**src/rtl/rule_conf_loader.sv**
```systemverilog
// Host-side loader for the parser rule-config bus: pairs host words into (addr, data),
// filters illegal info types, buffers them and replays them as single-cycle writes.
module rule_conf_loader #(
   parameter int FIFO_DEPTH    = 16,
   parameter int GAP_CYCLES    = 0,
   parameter int MAX_INFO_TYPE = 5
) (
   input  logic        i_clk,
   input  logic        i_rst,
   input  logic        i_host_valid,
   input  logic [31:0] i_host_data,
   output logic        o_host_ready,
   input  logic        i_flush,
   input  logic        i_clr_err,
   output logic        o_rule_wren,
   output logic [31:0] o_rule_addr,
   output logic [31:0] o_rule_wdata,
   output logic        o_busy,
   output logic        o_err_badtype,
   output logic [15:0] o_wr_cnt,
   output logic [15:0] o_drop_cnt
);
   localparam int AW = $clog2(FIFO_DEPTH);

   localparam logic       PH_ADDR = 1'b0;
   localparam logic       PH_DATA = 1'b1;
   localparam logic [0:0] ST_IDLE = 1'b0;
   localparam logic [0:0] ST_GAP  = 1'b1;

   localparam logic [3:0] GAP_LD = 4'(GAP_CYCLES);
   localparam logic [2:0] MAX_T  = 3'(MAX_INFO_TYPE);

   typedef struct packed {
      logic [31:0] addr;
      logic [31:0] data;
   } pair_t;

   pair_t         mem [FIFO_DEPTH];
   logic [AW-1:0] wr_ptr, rd_ptr;
   logic [AW:0]   count;
   logic          phase;
   logic [0:0]    state;
   logic [3:0]    gap_cnt;
   logic [31:0]   addr_q;

   logic fifo_full, fifo_empty, hs, type_ok, push, drop, pop;

   assign fifo_full  = (count == (AW+1)'(FIFO_DEPTH));
   assign fifo_empty = (count == '0);

   // Full is judged on start-of-cycle occupancy, so a same-cycle pop never frees a slot.
   always_comb begin
      o_host_ready = 1'b0;
      if (!i_rst && !i_flush)
         o_host_ready = (phase == PH_ADDR) || !fifo_full;
   end

   assign hs      = i_host_valid & o_host_ready;
   assign type_ok = (addr_q[10:8] <= MAX_T);
   assign push    = hs & (phase == PH_DATA) & type_ok;
   assign drop    = hs & (phase == PH_DATA) & ~type_ok;
   assign pop     = ~i_flush & (state == ST_IDLE) & ~fifo_empty;

   assign o_busy = ~fifo_empty | (phase == PH_DATA) | (state == ST_GAP) | o_rule_wren;

   always_ff @(posedge i_clk) begin
      if (push) mem[wr_ptr] <= '{addr: addr_q, data: i_host_data};
   end

   always_ff @(posedge i_clk) begin
      if (i_rst) begin
         wr_ptr <= '0;
         rd_ptr <= '0;
         count  <= '0;
         phase  <= PH_ADDR;
         addr_q <= '0;
      end else if (i_flush) begin
         wr_ptr <= '0;
         rd_ptr <= '0;
         count  <= '0;
         phase  <= PH_ADDR;
      end else begin
         if (hs) begin
            if (phase == PH_ADDR) addr_q <= i_host_data;
            phase <= ~phase;
         end
         if (push) wr_ptr <= wr_ptr + AW'(1);
         if (pop)  rd_ptr <= rd_ptr + AW'(1);
         case ({push, pop})
            2'b10:   count <= count + (AW+1)'(1);
            2'b01:   count <= count - (AW+1)'(1);
            default: count <= count;
         endcase
      end
   end

   // Issue side: a pop registers the head and strobes wren on the following cycle.
   always_ff @(posedge i_clk) begin
      if (i_rst) begin
         state        <= ST_IDLE;
         gap_cnt      <= '0;
         o_rule_wren  <= 1'b0;
         o_rule_addr  <= '0;
         o_rule_wdata <= '0;
         o_wr_cnt     <= '0;
      end else begin
         o_rule_wren <= pop;
         if (pop) begin
            o_rule_addr  <= mem[rd_ptr].addr;
            o_rule_wdata <= mem[rd_ptr].data;
            if (o_wr_cnt != 16'hFFFF) o_wr_cnt <= o_wr_cnt + 16'd1;
         end
         if (i_flush) begin
            state   <= ST_IDLE;
            gap_cnt <= '0;
         end else if (state == ST_IDLE) begin
            if (pop && GAP_LD != 4'd0) begin
               state   <= ST_GAP;
               gap_cnt <= GAP_LD;
            end
         end else begin
            gap_cnt <= gap_cnt - 4'd1;
            if (gap_cnt == 4'd1) state <= ST_IDLE;
         end
      end
   end

   // A fresh bad pair outranks a clear in the same cycle.
   always_ff @(posedge i_clk) begin
      if (i_rst) begin
         o_err_badtype <= 1'b0;
         o_drop_cnt    <= '0;
      end else begin
         if (drop)           o_err_badtype <= 1'b1;
         else if (i_clr_err) o_err_badtype <= 1'b0;
         if (drop && o_drop_cnt != 16'hFFFF) o_drop_cnt <= o_drop_cnt + 16'd1;
      end
   end
endmodule

```
**config.mk**
```make
export PLATFORM = ihp-sg13g2
export DESIGN_NAME = rule_conf_loader
export DESIGN_NICKNAME = d
export VERILOG_FILES = /design/src/rtl/rule_conf_loader.sv
export SDC_FILE = /design/constraint.sdc
export NUM_CORES = 1
export LEC_CHECK = 0
export BUFFER_PORTS_ARGS = -buffer_cell sg13g2_buf_1
export CORE_MARGIN = 24
export CORE_UTILIZATION = 50
export DETAILED_ROUTE_END_ITERATION = 16
export GPL_TIMING_DRIVEN = 0
export PLACE_DENSITY = 0.69
export SLEW_MARGIN = 25
export SYNTH_ARGS = -nofsm -noshare
export SYNTH_HDL_FRONTEND = slang
export SYNTH_SLANG_ARGS = --single-unit
```
**constraint.sdc**
```tcl
create_clock -name i_clk -period 3.1 [get_ports i_clk]
set_clock_uncertainty 0.2 [all_clocks]
set_input_delay 0.155 -clock i_clk [delete_from_list [all_inputs] [get_ports i_clk]]
set_output_delay 0.155 -clock i_clk [all_outputs]
set_load 0.02 [all_outputs]
```
**ihp-sg13g2_excerpts/config.mk**
```make
# Some lines of ihp-sg13g2/config.mk
# A value set with ?= is a default, which the design's own settings replace.
export DONT_USE_CELLS += \
sg13g2_lgcp_1 \
sg13g2_sighold \
sg13g2_slgcp_1 \
sg13g2_dfrbp_2
export IO_PLACER_V ?= Metal2
export IO_PLACER_H ?= Metal3
export MIN_ROUTING_LAYER    ?= Metal2
export MAX_ROUTING_LAYER    ?= Metal5
```
**ihp-sg13g2_excerpts/tech.lef**
```lef
# Some lines of ihp-sg13g2/lef/sg13g2_tech.lef
LAYER Metal1
  TYPE ROUTING ;
  DIRECTION HORIZONTAL ;
  PITCH 0.42 ;
  WIDTH 0.16 ;
END Metal1
LAYER Metal2
  TYPE ROUTING ;
  DIRECTION VERTICAL ;
  PITCH 0.48 ;
  WIDTH 0.20 ;
END Metal2
LAYER Metal3
  TYPE ROUTING ;
  DIRECTION HORIZONTAL ;
  PITCH 0.42 ;
  WIDTH 0.20 ;
END Metal3
LAYER Metal4
  TYPE ROUTING ;
  DIRECTION VERTICAL ;
  PITCH 0.48 ;
  WIDTH 0.20 ;
END Metal4
LAYER Metal5
  TYPE ROUTING ;
  DIRECTION HORIZONTAL ;
  PITCH 0.42 ;
  WIDTH 0.20 ;
END Metal5
# Some lines of ihp-sg13g2/lef/sg13g2_stdcell.lef
SITE CoreSite
  CLASS CORE ;
  SIZE 0.48 BY 3.78 ;
END CoreSite
```
**ihp-sg13g2_excerpts/setRC.tcl**
```tcl
# Some lines of ihp-sg13g2/setRC.tcl
# kohm/um and pF/um, for estimates until the routed wires are extracted.
set_layer_rc -layer Metal2 -resistance 2.53519E-03 -capacitance 1.69121E-04
set_layer_rc -layer Metal3 -resistance 1.54329E-03 -capacitance 1.82832E-04
set_layer_rc -layer Metal4 -resistance 6.31424E-04 -capacitance 1.66454E-04
set_layer_rc -layer Metal5 -resistance 6.84051E-04 -capacitance 8.57431E-05
set_wire_rc -signal -resistance 2.07259E-03 -capacitance 1.73072E-04
set_wire_rc -clock -resistance 2.48603E-03 -capacitance 1.44812E-04
```
**ihp-sg13g2_excerpts/cells.lib**
```liberty
/* An excerpt, not the whole library; the values are those that the flow read. Cells: for some kinds
   of gate, the type with the most total area after synthesis of the first run. Some cells of the
   worst setup path after synthesis of the first run are included. Delay tables are given for some
   arcs of that path, cut to the rows and columns near its slews and loads. Of an arc's conditions,
   only those that set its delay on the path are kept. Further tables are examples, with their first
   few index points only. Everything else is left out. */
/* ihp-sg13g2/lib/sg13g2_stdcell_typ_1p20V_25C.lib */
library (sg13g2_stdcell_typ_1p20V_25C) {
  delay_model : table_lookup;
  capacitive_load_unit (1,pf);
  leakage_power_unit : "1pW";
  time_unit : "1ns";
  voltage_unit : "1V";
  nom_temperature : 25;
  nom_voltage : 1.2;
  operating_conditions (sg13g2_stdcell_typ_1p20V_25C) {
    process : 1;
    temperature : 25;
    voltage : 1.2;
  }
  lu_table_template (TIMING_DELAY_7x7ds1) {
    variable_1 : input_net_transition;
    variable_2 : total_output_net_capacitance;
  }
  power_lut_template (passive_POWER_7x1ds1) {
    variable_1 : input_transition_time;
  }
  cell (sg13g2_a221oi_1) {
    area : 14.5152;
    pin (Y) {
      direction : "output";
      function : "!((A1*A2)+(B1*B2)+C1)";
      timing () {
        related_pin : "B1";
        timing_sense : negative_unate;
        timing_type : combinational;
        when : "(A1 * !A2 * B2 * !C1)";
        cell_fall (TIMING_DELAY_7x7ds1) {
          index_1 ("0.0186, 0.0966");
          index_2 ("0.001, 0.0234");
          values ( \
            "0.0456987, 0.140543", \
            "0.0772352, 0.182867" \
          );
        }
      }
    }
    pin (A1) {
      direction : "input";
      capacitance : 0.00296655;
    }
    pin (A2) {
      direction : "input";
      capacitance : 0.00300247;
    }
    pin (B1) {
      direction : "input";
      capacitance : 0.00292453;
    }
    pin (B2) {
      direction : "input";
      capacitance : 0.00302059;
    }
    pin (C1) {
      direction : "input";
      capacitance : 0.0028559;
    }
  }
  cell (sg13g2_buf_1) {
    area : 7.2576;
    pin (X) {
      direction : "output";
      function : "A";
      timing () {
        related_pin : "A";
        timing_sense : positive_unate;
        timing_type : combinational;
        cell_fall (TIMING_DELAY_7x7ds1) {
          index_1 ("0.0186, 0.0966");
          index_2 ("0.001, 0.0234");
          values ( \
            "0.0526983, 0.107891", \
            "0.0854813, 0.142136" \
          );
        }
      }
    }
    pin (A) {
      direction : "input";
      capacitance : 0.00226339;
    }
  }
  cell (sg13g2_buf_8) {
    area : 23.5872;
    cell_leakage_power : 692.69;
    pin (X) {
      direction : "output";
      function : "A";
      timing () {
        related_pin : "A";
        timing_sense : positive_unate;
        timing_type : combinational;
        cell_rise (TIMING_DELAY_7x7ds1) {
          index_1 ("0.0186, 0.0966, 0.174, 0.3294, 0.6408");
          index_2 ("0.001, 0.1872");
          values ( \
            "0.0558704, 0.128711", \
            "0.0936785, 0.167695", \
            "0.118276, 0.194256", \
            "0.153844, 0.234287", \
            "0.202884, 0.292883" \
          );
        }
      }
    }
    pin (A) {
      direction : "input";
      capacitance : 0.00856578;
    }
  }
  cell (sg13g2_dfrbpq_1) {
    area : 48.9888;
    cell_leakage_power : 510.516;
    pin (Q) {
      direction : "output";
      function : "IQ";
      timing () {
        related_pin : "CLK";
        timing_sense : non_unate;
        timing_type : rising_edge;
        cell_fall (TIMING_DELAY_7x7ds1) {
          index_1 ("0.0186, 0.0966");
          index_2 ("0.001, 0.0234");
          values ( \
            "0.154285, 0.209118", \
            "0.191894, 0.246853" \
          );
        }
      }
    }
    pin (CLK) {
      direction : "input";
      capacitance : 0.00276968;
      internal_power () {
        rise_power (passive_POWER_7x1ds1) {
          index_1 ("0.0186, 0.0966");
          values ( \
            "0.0110468, 0.0106605" \
          );
        }
      }
    }
    pin (D) {
      direction : "input";
      capacitance : 0.00141962;
    }
    pin (RESET_B) {
      direction : "input";
      capacitance : 0.00508666;
    }
    ff (IQ,IQN) {
      clear : "RESET_B'";
      clocked_on : "CLK";
      next_state : "D";
    }
  }
  cell (sg13g2_mux2_1) {
    area : 18.144;
    cell_leakage_power : 246.339;
    pin (X) {
      direction : "output";
      function : "(!S*A0)+(S*A1)";
      timing () {
        related_pin : "S";
        timing_sense : negative_unate;
        timing_type : combinational;
        when : "(A0 * !A1)";
        cell_fall (TIMING_DELAY_7x7ds1) {
          index_1 ("0.0186, 0.0966");
          index_2 ("0.001, 0.0234");
          values ( \
            "0.138607, 0.204684", \
            "0.171992, 0.237997" \
          );
        }
      }
    }
    pin (A0) {
      direction : "input";
      capacitance : 0.00278055;
    }
    pin (A1) {
      direction : "input";
      capacitance : 0.00288461;
    }
    pin (S) {
      direction : "input";
      capacitance : 0.00505031;
    }
  }
  cell (sg13g2_nand2_2) {
    area : 10.8864;
    pin (Y) {
      direction : "output";
      function : "!(A*B)";
      timing () {
        related_pin : "B";
        timing_sense : negative_unate;
        timing_type : combinational;
        cell_rise (TIMING_DELAY_7x7ds1) {
          index_1 ("0.0186, 0.0966");
          index_2 ("0.001, 0.0468");
          values ( \
            "0.0246127, 0.0903247", \
            "0.0487727, 0.133504" \
          );
        }
      }
    }
    pin (A) {
      direction : "input";
      capacitance : 0.00559162;
    }
    pin (B) {
      direction : "input";
      capacitance : 0.00571313;
    }
  }
  cell (sg13g2_nor4_2) {
    area : 21.7728;
    pin (Y) {
      direction : "output";
      function : "!(A+B+C+D)";
      timing () {
        related_pin : "B";
        timing_sense : negative_unate;
        timing_type : combinational;
        cell_rise (TIMING_DELAY_7x7ds1) {
          index_1 ("0.0186, 0.0966");
          index_2 ("0.001, 0.0468");
          values ( \
            "0.106402, 0.381209", \
            "0.131772, 0.407908" \
          );
        }
      }
    }
    pin (A) {
      direction : "input";
      capacitance : 0.00575888;
    }
    pin (B) {
      direction : "input";
      capacitance : 0.00571716;
    }
    pin (C) {
      direction : "input";
      capacitance : 0.00567206;
    }
    pin (D) {
      direction : "input";
      capacitance : 0.00553397;
    }
  }
}
```
# Yosys cells after proc, flatten, opt, wreduce, memory -nomap -nowiden
# Memories as Yosys holds them, arrays and structs flattened. A register that Yosys moved wholly into a read port is not among the register bits.
# Cells that the tools add are included.
# totals
out_inout_bits,100
latch_bits,0
input_bits,37
mem_bits_rw,1024
n_memories,1
word_cells,60
register_bits,85
rom_bits,0
# op_classes
n_addsub,7
reduce_logical,13
shifts,0
bitwise,14
div_mod_pow,0
mul,0
order_cmp,1
eq_ne,6
mux,7
# memory_table
name,words,word_bits,read_ports,rd_clocked_by_memory_dff,wr,line_no,rtl
mem,16,64,1,1,1,38,pair_t mem [FIFO_DEPTH];
# ops
operator,n
$add 16x1->16 const B,2
$ne 16x16->1 const B,2
$pmux 5 s2,1
$add 4x1->4 const B,2
$and 1x1->1,6
$mux 1,6
$add 5x1->5 const B,1
$eq 5x5->1 const B,1
$logic_not 5->1,1
$not 1->1,5
$sub 5x1->5 const B,1
$eq 4x1->1 const B,1
$reduce_bool 2->1,2
$sub 4x1->4 const B,1
$le 3x3->1 const B,1
$logic_not 1->1,3
$or 1x1->1,3
$reduce_and 3->1,1
$reduce_or 3->1,1
$eq 2x1->1 const B,1
$eq 2x2->1 const B,1
$logic_and 1x1->1,2
$reduce_and 2->1,1
$reduce_or 2->1,1
$logic_or 1x1->1,1

# Logic depth before layout (Yosys ltp)
# Gate-level depths: netlist of the first run.
# depth
word_depth,9
depth_mapped,10
ltp_nobuf,5

# Least setup slack after synthesis of the first run
# No wires, ideal clock.
# synth_timing
path_type,register to register
startpoint,register count[1]
endpoint,memory mem[3][13] (netlist name)
required_time_ns,2.778
slack_ns,1.611
setup_ns,0.122
arrival_ns,1.166
period_less_slack_ns,1.489
stages_incl_launch_ff,10
path_buffers,5
path_cell_list,dfrbpq_1 buf_8 nor4_2 buf_8 a221oi_1 buf_1 nand2_2 buf_4 buf_8 mux2_1
# synth_between
elab_chain_cells,9
# synth_rtl
element,line_no,rtl
start: declaration,40,logic [AW:0] count;
start signal: assignment,90,2'b10: count <= count + (AW+1)'(1);
start signal: assignment,91,2'b01: count <= count - (AW+1)'(1);
start signal: assignment,92,default: count <= count;
$eq 5x5->1,48,assign fifo_full = (count == (AW+1)'(FIFO_DEPTH));
$logic_not 1->1,55,o_host_ready = (phase == PH_ADDR) || !fifo_full;
$logic_or 1x1->1,55,
$mux 1,54,if (!i_rst && !i_flush)
$and 1x1->1,58,assign hs = i_host_valid & o_host_ready;
$and 1x1->1 (2 in series),60,assign push = hs & (phase == PH_DATA) & type_ok;
$mux 1,67,"if (push) mem[wr_ptr] <= '{addr: addr_q, data: i_host_data};"
$mux 1 (implied by the code),67,
end: declaration,38,
# Every way passes these cells.

# Worst setup path in the final report of the first run
# layout_timing
startpoint,input port i_rst
endpoint,memory mem[4][24] (netlist name)
# layout_between
elab_chain_cells,8
# layout_rtl
element,line_no,rtl
start: declaration,9,"input logic i_rst,"
$logic_not 1->1,54,
$logic_and 1x1->1,54,
$mux 1,54,
$and 1x1->1,58,
$and 1x1->1 (2 in series),60,
$mux 1,67,
$mux 1 (implied by the code),67,
# Every way passes these cells.

# Cells and area after synthesis of the first run, for the excerpt's cell types
# synth_cells_by_type
cell,n,total_area_um2
dfrbpq_1,1173,57463.9
mux2_1,1154,20938.2
buf_8,98,2311.5
buf_1,215,1560.4
nor4_2,8,174.2
nand2_2,5,54.4
a221oi_1,3,43.5
other types (29),913,16339.8
total,3569,98886.0

# Cell delays on the worst setup path before layout of the first run
# No wires, ideal clock.
# synth_path_start
path_type,register to register
launch_clk_at_ns,0.0000
# synth_arcs
cell,pins,edge_in_out,input_slew_ns,fanout,load_cap_pF,arc_delay_ns,out_arrival_ns
dfrbpq_1,CLK->Q,rise->fall,0.0000,1,0.0084,0.1635,0.1635
buf_8,A->X,fall->fall,0.0358,8,0.0287,0.0810,0.2445
nor4_2,B->Y,fall->rise,0.0268,2,0.0149,0.1924,0.4369
buf_8,A->X,rise->rise,0.1849,10,0.0295,0.1324,0.5694
a221oi_1,B1->Y,rise->fall,0.0357,1,0.0022,0.0580,0.6273
buf_1,A->X,fall->fall,0.0788,3,0.0138,0.1103,0.7376
nand2_2,B->Y,fall->rise,0.0530,2,0.0065,0.0442,0.7818
buf_4,A->X,rise->rise,0.0332,9,0.0639,0.1302,0.9120
buf_8,A->X,rise->rise,0.0791,10,0.0510,0.1050,1.0170
mux2_1,S->X,rise->fall,0.0409,1,0.0014,0.1494,1.1664
# synth_capture
arrival_ns,1.1664
required_time_ns,2.7778
slack_ns,1.6114

==> results of run 1 <==
## report_power, final
part	internal, W	total (W)	switching, W
registers	0.0207	0.0207	0.0000434
logic	0.000285	0.000744	0.000458
clock network	0.00983	0.0146	0.00478
total	0.0308	0.0361	0.00528
## routing by layer
layer   wire length (µm)  up-vias
Metal5                60        -
Metal4              2850        8
Metal3            100000      383
Metal2            110000    15168
Metal1                 -    16607
## flip-flops by register name, indices dropped and copies added (netlist names)
register       count
o_drop_cnt        16
o_rule_wren        1
addr_q            32
o_err_badtype      1
mem             1024
count              5
o_rule_addr       32
gap_cnt            4
state              1
o_wr_cnt          16
wr_ptr             4
o_rule_wdata      32
phase              1
rd_ptr             4
## through the flow
step | hold slack, ns | cells | cell area (µm²) | worst slack, ns | power, W
4_1_cts | 0.110 | 5377 | 120000 | 0.259 | 0.0361
2_1_floorplan | 0.0825 | 4741 | 107000 | 1.61 | 0.0214
6_report | 0.109 | 5380 | 120000 | 0.175 | 0.0361
3_3_place_gp | 0.0968 | 4842 | 108000 | 0.886 | 0.0215
3_5_place_dp | 0.0987 | 5127 | 110000 | 0.189 | 0.0216
5_1_grt | 0.110 | 5377 | 120000 | 0.115 | 0.0368
## layout by cell type (no fill, tap or decap), types with 7 or more instances in the layout
| cell type | count |
|---|---|
| a21o_1 | 7 |
| a22oi_1 | 65 |
| or2_1 | 8 |
| and3_1 | 7 |
| nor2_1 | 41 |
| nand4_1 | 11 |
| nor4_1 | 11 |
| buf_16 | 223 |
| a21oi_1 | 53 |
| buf_2 | 56 |
| mux2_1 | 1154 |
| nand2b_1 | 9 |
| inv_1 | 21 |
| and4_1 | 10 |
| buf_1 | 601 |
| buf_8 | 99 |
| dlygate4sd3_1 | 40 |
| nor4_2 | 8 |
| o21ai_1 | 8 |
| mux4_1 | 256 |
| nor3_1 | 20 |
| nand3_1 | 20 |
| and2_1 | 9 |
| xnor2_1 | 21 |
| buf_4 | 36 |
| tiehi | 1173 |
| nand2_1 | 212 |
| dfrbpq_1 | 1173 |
## final timing paths
path	startpoint	end	slack, ns	depth (start not counted)
worst max-delay path	i_rst	mem[4][24]$_DFFE_PP_	0.18	13
worst min-delay path	gap_cnt[0]$_SDFFE_PP0P_	gap_cnt[0]$_SDFFE_PP0P_	0.11	2
worst max register to register	phase$_SDFFE_PP0P_	mem[4][24]$_DFFE_PP_	0.26	11
worst min register to register	gap_cnt[0]$_SDFFE_PP0P_	gap_cnt[0]$_SDFFE_PP0P_	0.11	2
## worst min-delay path, stage by stage (launching register included)
cell	delay [ns]
dfrbpq_1	0.17
nand2_1	0.04
a21oi_1	0.06
## final cells by class
class                           count  area, µm²  share of cell area (%)
Timing Repair Buffer              426       3450                    2.87
Buffer                            419       5540                    4.60
Inverter                           22        122                   0.101
Tie cell                         1173       8510                    7.07
Antenna cell                        3       16.3                  0.0136
Multi-Input combinational cell   1954      35800                    29.7
Sequential cell                  1173      57500                    47.7
Clock buffer                      210       9500                    7.90
## cell families (layout without fill, tap and decap cells)
| kind of cell | count (synthesis) | after routing |
|---|---|---|
| muxes | 1410 | 1410 |
| DFF | 1173 | 1173 |
| buffers and inverters | 441 | 1077 |
| and+or+nand+nor | 381 | 381 |
| AOI/OAI and AO/OA | 137 | 137 |
| xor gates and xnor gates | 26 | 26 |
| other | 1 | 1176 |
==> flow_metrics.env, run 1 <==
export IMPL_tap_cells=0
export IMPL_drt_total_wl_um=213000
export IMPL_clock_sinks=1173
export IMPL_dieWidth_um=493
export IMPL_cts_buffers=196
export IMPL_path_class="input pin to flip-flop"
export IMPL_syn_area_per_cell_um2=27.7
export IMPL_h_tree_depth=5
export IMPL_max_freq_mhz=342
export IMPL_yosysSeqAreaShare_pct=58.1
export IMPL_cts_setup_buffers=0
export IMPL_yosys_top_cells_count="1173 x dfrbpq_1, 1154 x mux2_1, 256 x mux4_1, 215 x buf_1, 212 x nand2_1"
export IMPL_drv_slew=0
export IMPL_maxCapViolCount=0
export IMPL_hold_viol=0
export IMPL_io_pin_count=137
export IMPL_drive_gt1_share_pct=8.09
export IMPL_vdd_drop_max_mv=7.67
export IMPL_dieArea_um2=243000
export IMPL_worstPathCellList="dlygate4sd3_1 -> buf_16 -> buf_1 -> nand2b_1 -> buf_4 -> nor4_2 -> nand2_2 -> nor3_2 -> buf_8 -> buf_1 -> buf_8 -> buf_1 -> mux2_1"
export IMPL_via_count=32166
export IMPL_finalSetupTns_ns=0
export IMPL_rsz0062_at_grt="false"
export IMPL_firstDrtPassIters=5
export IMPL_leakage_nw=5660
export IMPL_worstPathRequired_ns=3.20
export IMPL_clockRootBuffer="buf_16"
export IMPL_grt_use_total_pct=11.2
export IMPL_cp_start_kind="input pin"
export IMPL_grt_max_degree=17
export IMPL_cts_tree="done"
export IMPL_synth_top_cell_by_area="dfrbpq_1"
export IMPL_insertion_delay_ns=0.43
export IMPL_relSlewSlack_pct=66.8
export IMPL_synth_simple_gate_area_share_pct=3.32
export IMPL_crit_slowest_cell="buf_1"
export IMPL_nNetsFinal=5402
export IMPL_cts_repair_resized=0
export IMPL_violations="max-fanout violations"
export IMPL_setup_viol=0
export IMPL_via_per_inst=5.98
export IMPL_drv_fanout=1
export IMPL_path_max_fanout=8
export IMPL_synth_xor_area_share_pct=0.382
export IMPL_worstMarginPinSlew_ns=0.833
export IMPL_grt_pass1_wl_um=304000
export IMPL_hpwl_um=163000
export IMPL_io_buffers=101
export IMPL_core_um2=197000
export IMPL_status="complete, but fails checks"
export IMPL_syn_area_um2=98900
export IMPL_synth_seq_cells=1173
export IMPL_grt_pass1_vias=34952
export IMPL_min_period_ns=2.92
export IMPL_start_util_pct=50.3
export IMPL_yosys_mux_area_fraction_pct=31.0
export IMPL_avgRoutedWirePerCell_um=39.6
export IMPL_clk_path_buf_depth=4
export IMPL_path_delay_family="buffers and inverters"
export IMPL_grt_util_metal4_pct=0.00682
export IMPL_clk_pin_slew_ns=0.02
export IMPL_ant_nets=0
export IMPL_dominantRegCellSynth="dfrbpq_1"
export IMPL_grt_antenna_before_repair=1
export IMPL_nFillCells=9046
export IMPL_holdBufCountCts=40
export IMPL_dr_first_iter_drc_count=1298
export IMPL_yosysWarnings=1
export IMPL_grt_most_used_layer="Metal2"
export IMPL_cp_end_kind="flip-flop"
export IMPL_finalCritPeriodShare_pct=94.3
export IMPL_synth_most_common_cell="dfrbpq_1"
export IMPL_grt_use_metal3_pct=19.3
export IMPL_die_h_um=493
export IMPL_slowest_delay_ns=0.53
export IMPL_ys_types=36
export IMPL_fp_row_count=117
export IMPL_grt_util_metal2_pct=26.2
export IMPL_power_density_nw_per_um2=300
export IMPL_final_util_pct=61.2
export IMPL_synthToLayoutAreaGrowth_pct=21.7
export IMPL_synth_comb_area_leader="multiplexers"
export IMPL_arrival_ns=3.02
export IMPL_drc=0
export IMPL_place_congestion=0.498
export IMPL_hp_class="flip-flop to flip-flop"
export IMPL_crit_top_cell="buf_1"
export IMPL_syn_inst=3569
export IMPL_gr_total_overflow=0
export IMPL_synth_top_cells_by_area="dfrbpq_1 58%, mux2_1 21%, mux4_1 9.9%, buf_8 2.3%, buf_1 1.6%"
export IMPL_crit_buf_inv=8
export IMPL_yosysTopAreaCellShare_pct=58.1
export IMPL_synth_compound_area_share_pct=1.42
(Power assumes the default switching activity.)
==> run 2: changes to the inputs <==
--- a/config.mk
+++ b/config.mk
@@ -7,10 +7,10 @@
 export LEC_CHECK = 0
 export BUFFER_PORTS_ARGS = -buffer_cell sg13g2_buf_1
 export CORE_MARGIN = 24
-export CORE_UTILIZATION = 50
+export CORE_UTILIZATION = 53
 export DETAILED_ROUTE_END_ITERATION = 16
 export GPL_TIMING_DRIVEN = 0
-export PLACE_DENSITY = 0.69
+export PLACE_DENSITY = 0.72
 export SLEW_MARGIN = 25
 export SYNTH_ARGS = -nofsm -noshare
 export SYNTH_HDL_FRONTEND = slang
==> run 2 against run 1 <==
Net effect: the run still ends with max-fanout violations unresolved; highest routed layer unchanged; first-iteration DRC count rose by 33%; largest power group unchanged; critical path depth unchanged; combinational power hardly changed; global-route usage rose by 0.55 points.
==> flow_metrics.env, run 2 (synthesized netlist as in run 1, its figures left out) <==
export IMPL_status="complete, but fails checks"
export IMPL_violations="max-fanout violations"
export IMPL_arrival_ns=3.01
export IMPL_h_tree_depth=5
export IMPL_grt_pass1_wl_um=302000
export IMPL_via_count=32479
export IMPL_power_density_nw_per_um2=300
export IMPL_insertion_delay_ns=0.42
export IMPL_tap_cells=0
export IMPL_ant_nets=0
export IMPL_worstPathCellList="dlygate4sd3_1 -> buf_16 -> buf_1 -> nand2b_1 -> buf_4 -> nor4_2 -> nand2_2 -> nor3_2 -> buf_8 -> buf_1 -> buf_8 -> buf_1 -> mux2_1"
export IMPL_avgRoutedWirePerCell_um=39.6
export IMPL_rsz0062_at_grt="false"
export IMPL_crit_top_cell="buf_1"
export IMPL_cts_tree="done"
export IMPL_dieArea_um2=230000
export IMPL_clockRootBuffer="buf_16"
export IMPL_firstDrtPassIters=5
export IMPL_largest_reg_flops=1024
export IMPL_hold_viol=0
export IMPL_io_pin_count=137
export IMPL_drive_gt1_share_pct=8.09
export IMPL_cts_setup_buffers=0
export IMPL_vdd_drop_max_mv=7.65
export IMPL_drc=0
export IMPL_cts_repair_resized=0
export IMPL_max_freq_mhz=343
export IMPL_multi_input_area_um2=35800
export IMPL_core_um2=184000
export IMPL_nNetsFinal=5400
export IMPL_setup_viol=0
export IMPL_slowest_delay_ns=0.51
export IMPL_clk_pin_slew_ns=0.02
export IMPL_largest_register="mem"
export IMPL_relSlewSlack_pct=66.6
export IMPL_start_util_pct=53.7
export IMPL_crit_slowest_cell="buf_1"
export IMPL_worstPathRequired_ns=3.20
export IMPL_drv_fanout=1
export IMPL_clock_sinks=1173
export IMPL_cp_start_kind="input pin"
export IMPL_drt_total_wl_um=213000
export IMPL_worstMarginPinSlew_ns=0.838
export IMPL_leakage_nw=4930
export IMPL_place_congestion=0.501
export IMPL_grt_pass1_vias=34699
export IMPL_gr_total_overflow=0
export IMPL_min_period_ns=2.92
export IMPL_grt_antenna_before_repair=1
export IMPL_cp_end_kind="flip-flop"
export IMPL_grt_use_total_pct=11.8
export IMPL_drv_slew=0
export IMPL_path_class="input pin to flip-flop"
export IMPL_nFillCells=7916
export IMPL_total_power_w=0.0361
export IMPL_hp_class="flip-flop to flip-flop"
export IMPL_maxCapViolCount=0
export IMPL_num_antenna_cells=0
export IMPL_clk_path_buf_depth=4
export IMPL_hpwl_um=163000
export IMPL_synthToLayoutAreaGrowth_pct=21.7
export IMPL_io_buffers=101
export IMPL_fp_row_count=113
export IMPL_via_per_inst=6.04
export IMPL_grt_max_degree=17
export IMPL_seqCellArea_um2=57500
export IMPL_finalSetupTns_ns=0
export IMPL_cts_buffers=196
export IMPL_dr_first_iter_drc_count=1727
export IMPL_final_cell_mix="1173 x dfrbpq_1, 1173 x tiehi, 1154 x mux2_1"
export IMPL_path_max_fanout=8
export IMPL_die_h_um=480
export IMPL_finalCritPeriodShare_pct=94.0
export IMPL_dieWidth_um=480
## run 2: changes by cell type in the layout (fill, tap and decap cells not counted)
cell / previous run / this run
antennanp: 3 / 0
dlygate4sd3_1: 40 / 38
## run 2: area by class of cell
| type | count | area share [%] |
|---|---|---|
| Multi-Input combinational cell | 1954 | 29.7 |
| Sequential cell | 1173 | 47.8 |
| Buffer | 419 | 4.60 |
| Inverter | 22 | 0.101 |
| Timing Repair Buffer | 424 | 2.84 |
| Clock buffer | 210 | 7.90 |
| Tie cell | 1173 | 7.08 |
## run 2: through the flow
stage | util, % | area (µm²) | hold slack [ns] | cells | setup WS, ns
after global placement | 58.7 | 108000 | 0.0960 | 4842 | 0.870
final | 65.3 | 120000 | 0.112 | 5375 | 0.185
after CTS | 65.3 | 120000 | 0.115 | 5375 | 0.245
after global routing | 65.3 | 120000 | 0.122 | 5375 | 0.0951
after floorplan | - | 107000 | 0.0825 | 4741 | 1.61
after detailed placement | 59.8 | 110000 | 0.103 | 5127 | 0.194
## run 2: worst max-delay path, delay by kind of cell
kind,cells,cell delay [ns]
multiplexers,1,0.24
buffers and inverters,8,1.98
AND/OR/NAND/NOR,4,0.62
## run 2: final timing paths
check | slack [ns] | end | startpoint | cells after the start
max reg2reg | 0.30 | o_rule_addr[15]$_SDFFE_PP0P_ | count[1]$_SDFFE_PP0P_ | 13
min reg2reg | 0.11 | gap_cnt[0]$_SDFFE_PP0P_ | gap_cnt[0]$_SDFFE_PP0P_ | 2
max | 0.18 | mem[4][19]$_DFFE_PP_ | i_rst | 13
min | 0.11 | gap_cnt[0]$_SDFFE_PP0P_ | gap_cnt[0]$_SDFFE_PP0P_ | 2
## run 2: where the power goes
group | total, W | internal, W | switching [W]
clock network | 0.0146 | 0.00983 | 0.00476
registers | 0.0207 | 0.0207 | 0.0000440
logic | 0.000747 | 0.000284 | 0.000462
total | 0.0361 | 0.0308 | 0.00527
## run 2: layer usage
metal / wire length [µm] / GRT usage [%] / up-vias
Metal5: 33 / 0 / -
Metal4: 4470 / 0.141 / 4
Metal3: 98300 / 19.8 / 541
Metal2: 110000 / 27.9 / 15312
Metal1: - / - / 16622
## run 2: timing repair
item,in CTS,in global routing
endpoints found under the setup margin,0,0
endpoints found under the hold margin,301,0
hold buffers,38,0
==> run 3: changes to the inputs <==
--- a/config.mk
+++ b/config.mk
@@ -5,10 +5,10 @@
 export SDC_FILE = /design/constraint.sdc
 export NUM_CORES = 1
 export LEC_CHECK = 0
-export BUFFER_PORTS_ARGS = -buffer_cell sg13g2_buf_1
 export CORE_MARGIN = 24
 export CORE_UTILIZATION = 53
 export DETAILED_ROUTE_END_ITERATION = 16
+export DONT_BUFFER_PORTS = 1
 export GPL_TIMING_DRIVEN = 0
 export PLACE_DENSITY = 0.72
 export SLEW_MARGIN = 25
==> run 3 against run 2 <==
Net effect: the run still ends with max-fanout violations unresolved; highest routed layer unchanged; largest power group unchanged; die area is the same; routed wire length decreased by 0.82%; non-clock buffer count decreased by 99; via count decreased by 1.3%; cell count down 1.8%; worst hold slack about the same; clock-buffer cell count unchanged; design area is 0.58% lower; register-to-register slack worse by 0.07 ns.
==> flow_metrics.env, run 3 (synthesized netlist as in run 1, its figures left out) <==
export IMPL_maxCapViolCount=0
export IMPL_cts_buffers=196
export IMPL_status="complete, but fails checks"
export IMPL_cp_end_kind="flip-flop"
export IMPL_min_period_ns=2.94
export IMPL_vdd_drop_max_mv=10.2
export IMPL_via_per_inst=6.08
export IMPL_critPathLaunch="i_rst"
export IMPL_endpoint="mem[4][42]$_DFFE_PP_"
export IMPL_grt_antenna_before_repair=1
export IMPL_finalSetupTns_ns=0
export IMPL_h_tree_depth=5
export IMPL_path_class="input pin to flip-flop"
export IMPL_clockRootBuffer="buf_16"
export IMPL_power_density_nw_per_um2=302
export IMPL_cp_start_kind="input pin"
export IMPL_place_congestion=0.505
export IMPL_hp_class="flip-flop to flip-flop"
export IMPL_finalCritPeriodShare_pct=95.0
export IMPL_dp_slack_ns=0.112
export IMPL_largest_register="mem"
export IMPL_hold_slack_ns=0.111
export IMPL_nFillCells=7968
export IMPL_core_um2=184000
export IMPL_largest_reg_flops=1024
export IMPL_io_pin_count=137
export IMPL_drv_fanout=1
export IMPL_leakage_nw=4960
export IMPL_clk_pin_slew_ns=0.03
export IMPL_r2r_slack_ns=0.23
export IMPL_insertion_delay_ns=0.42
export IMPL_grt_use_total_pct=11.7
export IMPL_firstDrtPassIters=4
export IMPL_worstMarginPinSlew_ns=0.893
export IMPL_ant_nets=0
export IMPL_fin_ws_ns=0.155
export IMPL_drv_slew=0
export IMPL_dieWidth_um=480
export IMPL_avgRoutedWirePerCell_um=40.0
export IMPL_worstReg2RegEnd="mem[3][23]$_DFFE_PP_"
export IMPL_drive_gt1_share_pct=8.24
export IMPL_rsz0062_at_grt="false"
export IMPL_cts_setup_buffers=0
export IMPL_hpwl_um=160000
export IMPL_drt_total_wl_um=211000
export IMPL_worstPathRequired_ns=3.19
export IMPL_grt_max_degree=17
export IMPL_max_freq_mhz=340
export IMPL_cts_tree="done"
export IMPL_dieArea_um2=230000
export IMPL_nNetsFinal=5301
export IMPL_gr_total_overflow=0
export IMPL_path_max_fanout=8
export IMPL_clock_sinks=1173
export IMPL_r2r_cells=12
export IMPL_fp_row_count=113
export IMPL_hold_viol=0
export IMPL_synthToLayoutAreaGrowth_pct=21.0
export IMPL_setup_viol=0
export IMPL_clk_path_buf_depth=4
export IMPL_final_util_pct=64.9
export IMPL_arrival_ns=3.03
export IMPL_die_h_um=480
export IMPL_io_buffers=0
export IMPL_drc=0
export IMPL_final_cell_mix="1173 x dfrbpq_1, 1173 x tiehi, 1154 x mux2_1"
export IMPL_tap_cells=0
export IMPL_relSlewSlack_pct=64.4
export IMPL_start_util_pct=53.7
export IMPL_via_count=32058
export IMPL_violations="max-fanout violations"
export IMPL_grt_pass1_wl_um=300000
export IMPL_grt_pass1_vias=34520
export IMPL_num_antenna_cells=0
export IMPL_reg2reg_from="count[1]$_SDFFE_PP0P_"
export IMPL_dr_first_iter_drc_count=1599
run 3: changes by cell type in the layout (fill, tap and decap cells not counted):
cell / delta
buf_1: -101
dlygate4sd3_1: +2
run 3: how the worst min path moves through the flow:
stage	startpoint	endpoint	cells past startpoint
3_5_place_dp	i_clr_err	o_err_badtype$_SDFFE_PP0P_	2
3_3_place_gp	gap_cnt[0]$_SDFFE_PP0P_	gap_cnt[0]$_SDFFE_PP0P_	2
4_1_cts	gap_cnt[0]$_SDFFE_PP0P_	gap_cnt[0]$_SDFFE_PP0P_	2
6_report	gap_cnt[0]$_SDFFE_PP0P_	gap_cnt[0]$_SDFFE_PP0P_	2
5_1_grt	mem[11][29]$_DFFE_PP_	mem[11][29]$_DFFE_PP_	1
2_1_floorplan	gap_cnt[0]$_SDFFE_PP0P_	gap_cnt[0]$_SDFFE_PP0P_	2
run 3: what timing repair did:
item,4_1_cts,5_1_grt
hold buffers,40,0
endpoints found under the hold margin,311,0
gates resized for setup,0,0
run 3: area by class of cell:
type / count / area (µm²) / share of cell area (%)
clock buffers: 210 / 9500 / 7.95
plain buffers: 419 / 5540 / 4.63
repair buffers: 325 / 2720 / 2.28
inverters: 22 / 122 / 0.102
multi-input cells: 1954 / 35800 / 29.9
tie cells: 1173 / 8510 / 7.12
flip-flops and latches: 1173 / 57500 / 48.0
run 3: routing by layer:
layer	routed length [µm]	global-route usage [%]	part of all wire (%)	up-vias
Metal1	-	-	-	16409
Metal2	109000	27.4	52	15200
Metal3	98800	20.0	47	443
Metal4	3500	0.148	1.7	6
Metal5	42	0	0.020	-
run 3: metrics by stage:
step,total power [W],area [µm²],std cells
after floorplan,0.0214,107000,4741
after global placement,0.0215,107000,4741
after global routing,0.0367,120000,5276
final,0.0361,120000,5276
after detailed placement,0.0216,109000,5026
after CTS,0.0361,120000,5276
run 3: where the power goes:
| part | total [W] | internal [W] | switching, W |
|---|---|---|---|
| registers | 0.0207 | 0.0207 | 0.0000435 |
| logic | 0.000743 | 0.000284 | 0.000458 |
| clock network | 0.0146 | 0.00983 | 0.00478 |
| total | 0.0361 | 0.0308 | 0.00529 |
run 3: critical path, cell delays in order:
cell           delay [ns]
dlygate4sd3_1        0.41
buf_16               0.10
buf_1                0.20
nand2b_1             0.14
buf_4                0.09
nor4_2               0.17
nand2_2              0.13
nor3_2               0.14
buf_8                0.13
buf_1                0.58
buf_8                0.23
buf_1                0.31
mux2_1               0.24
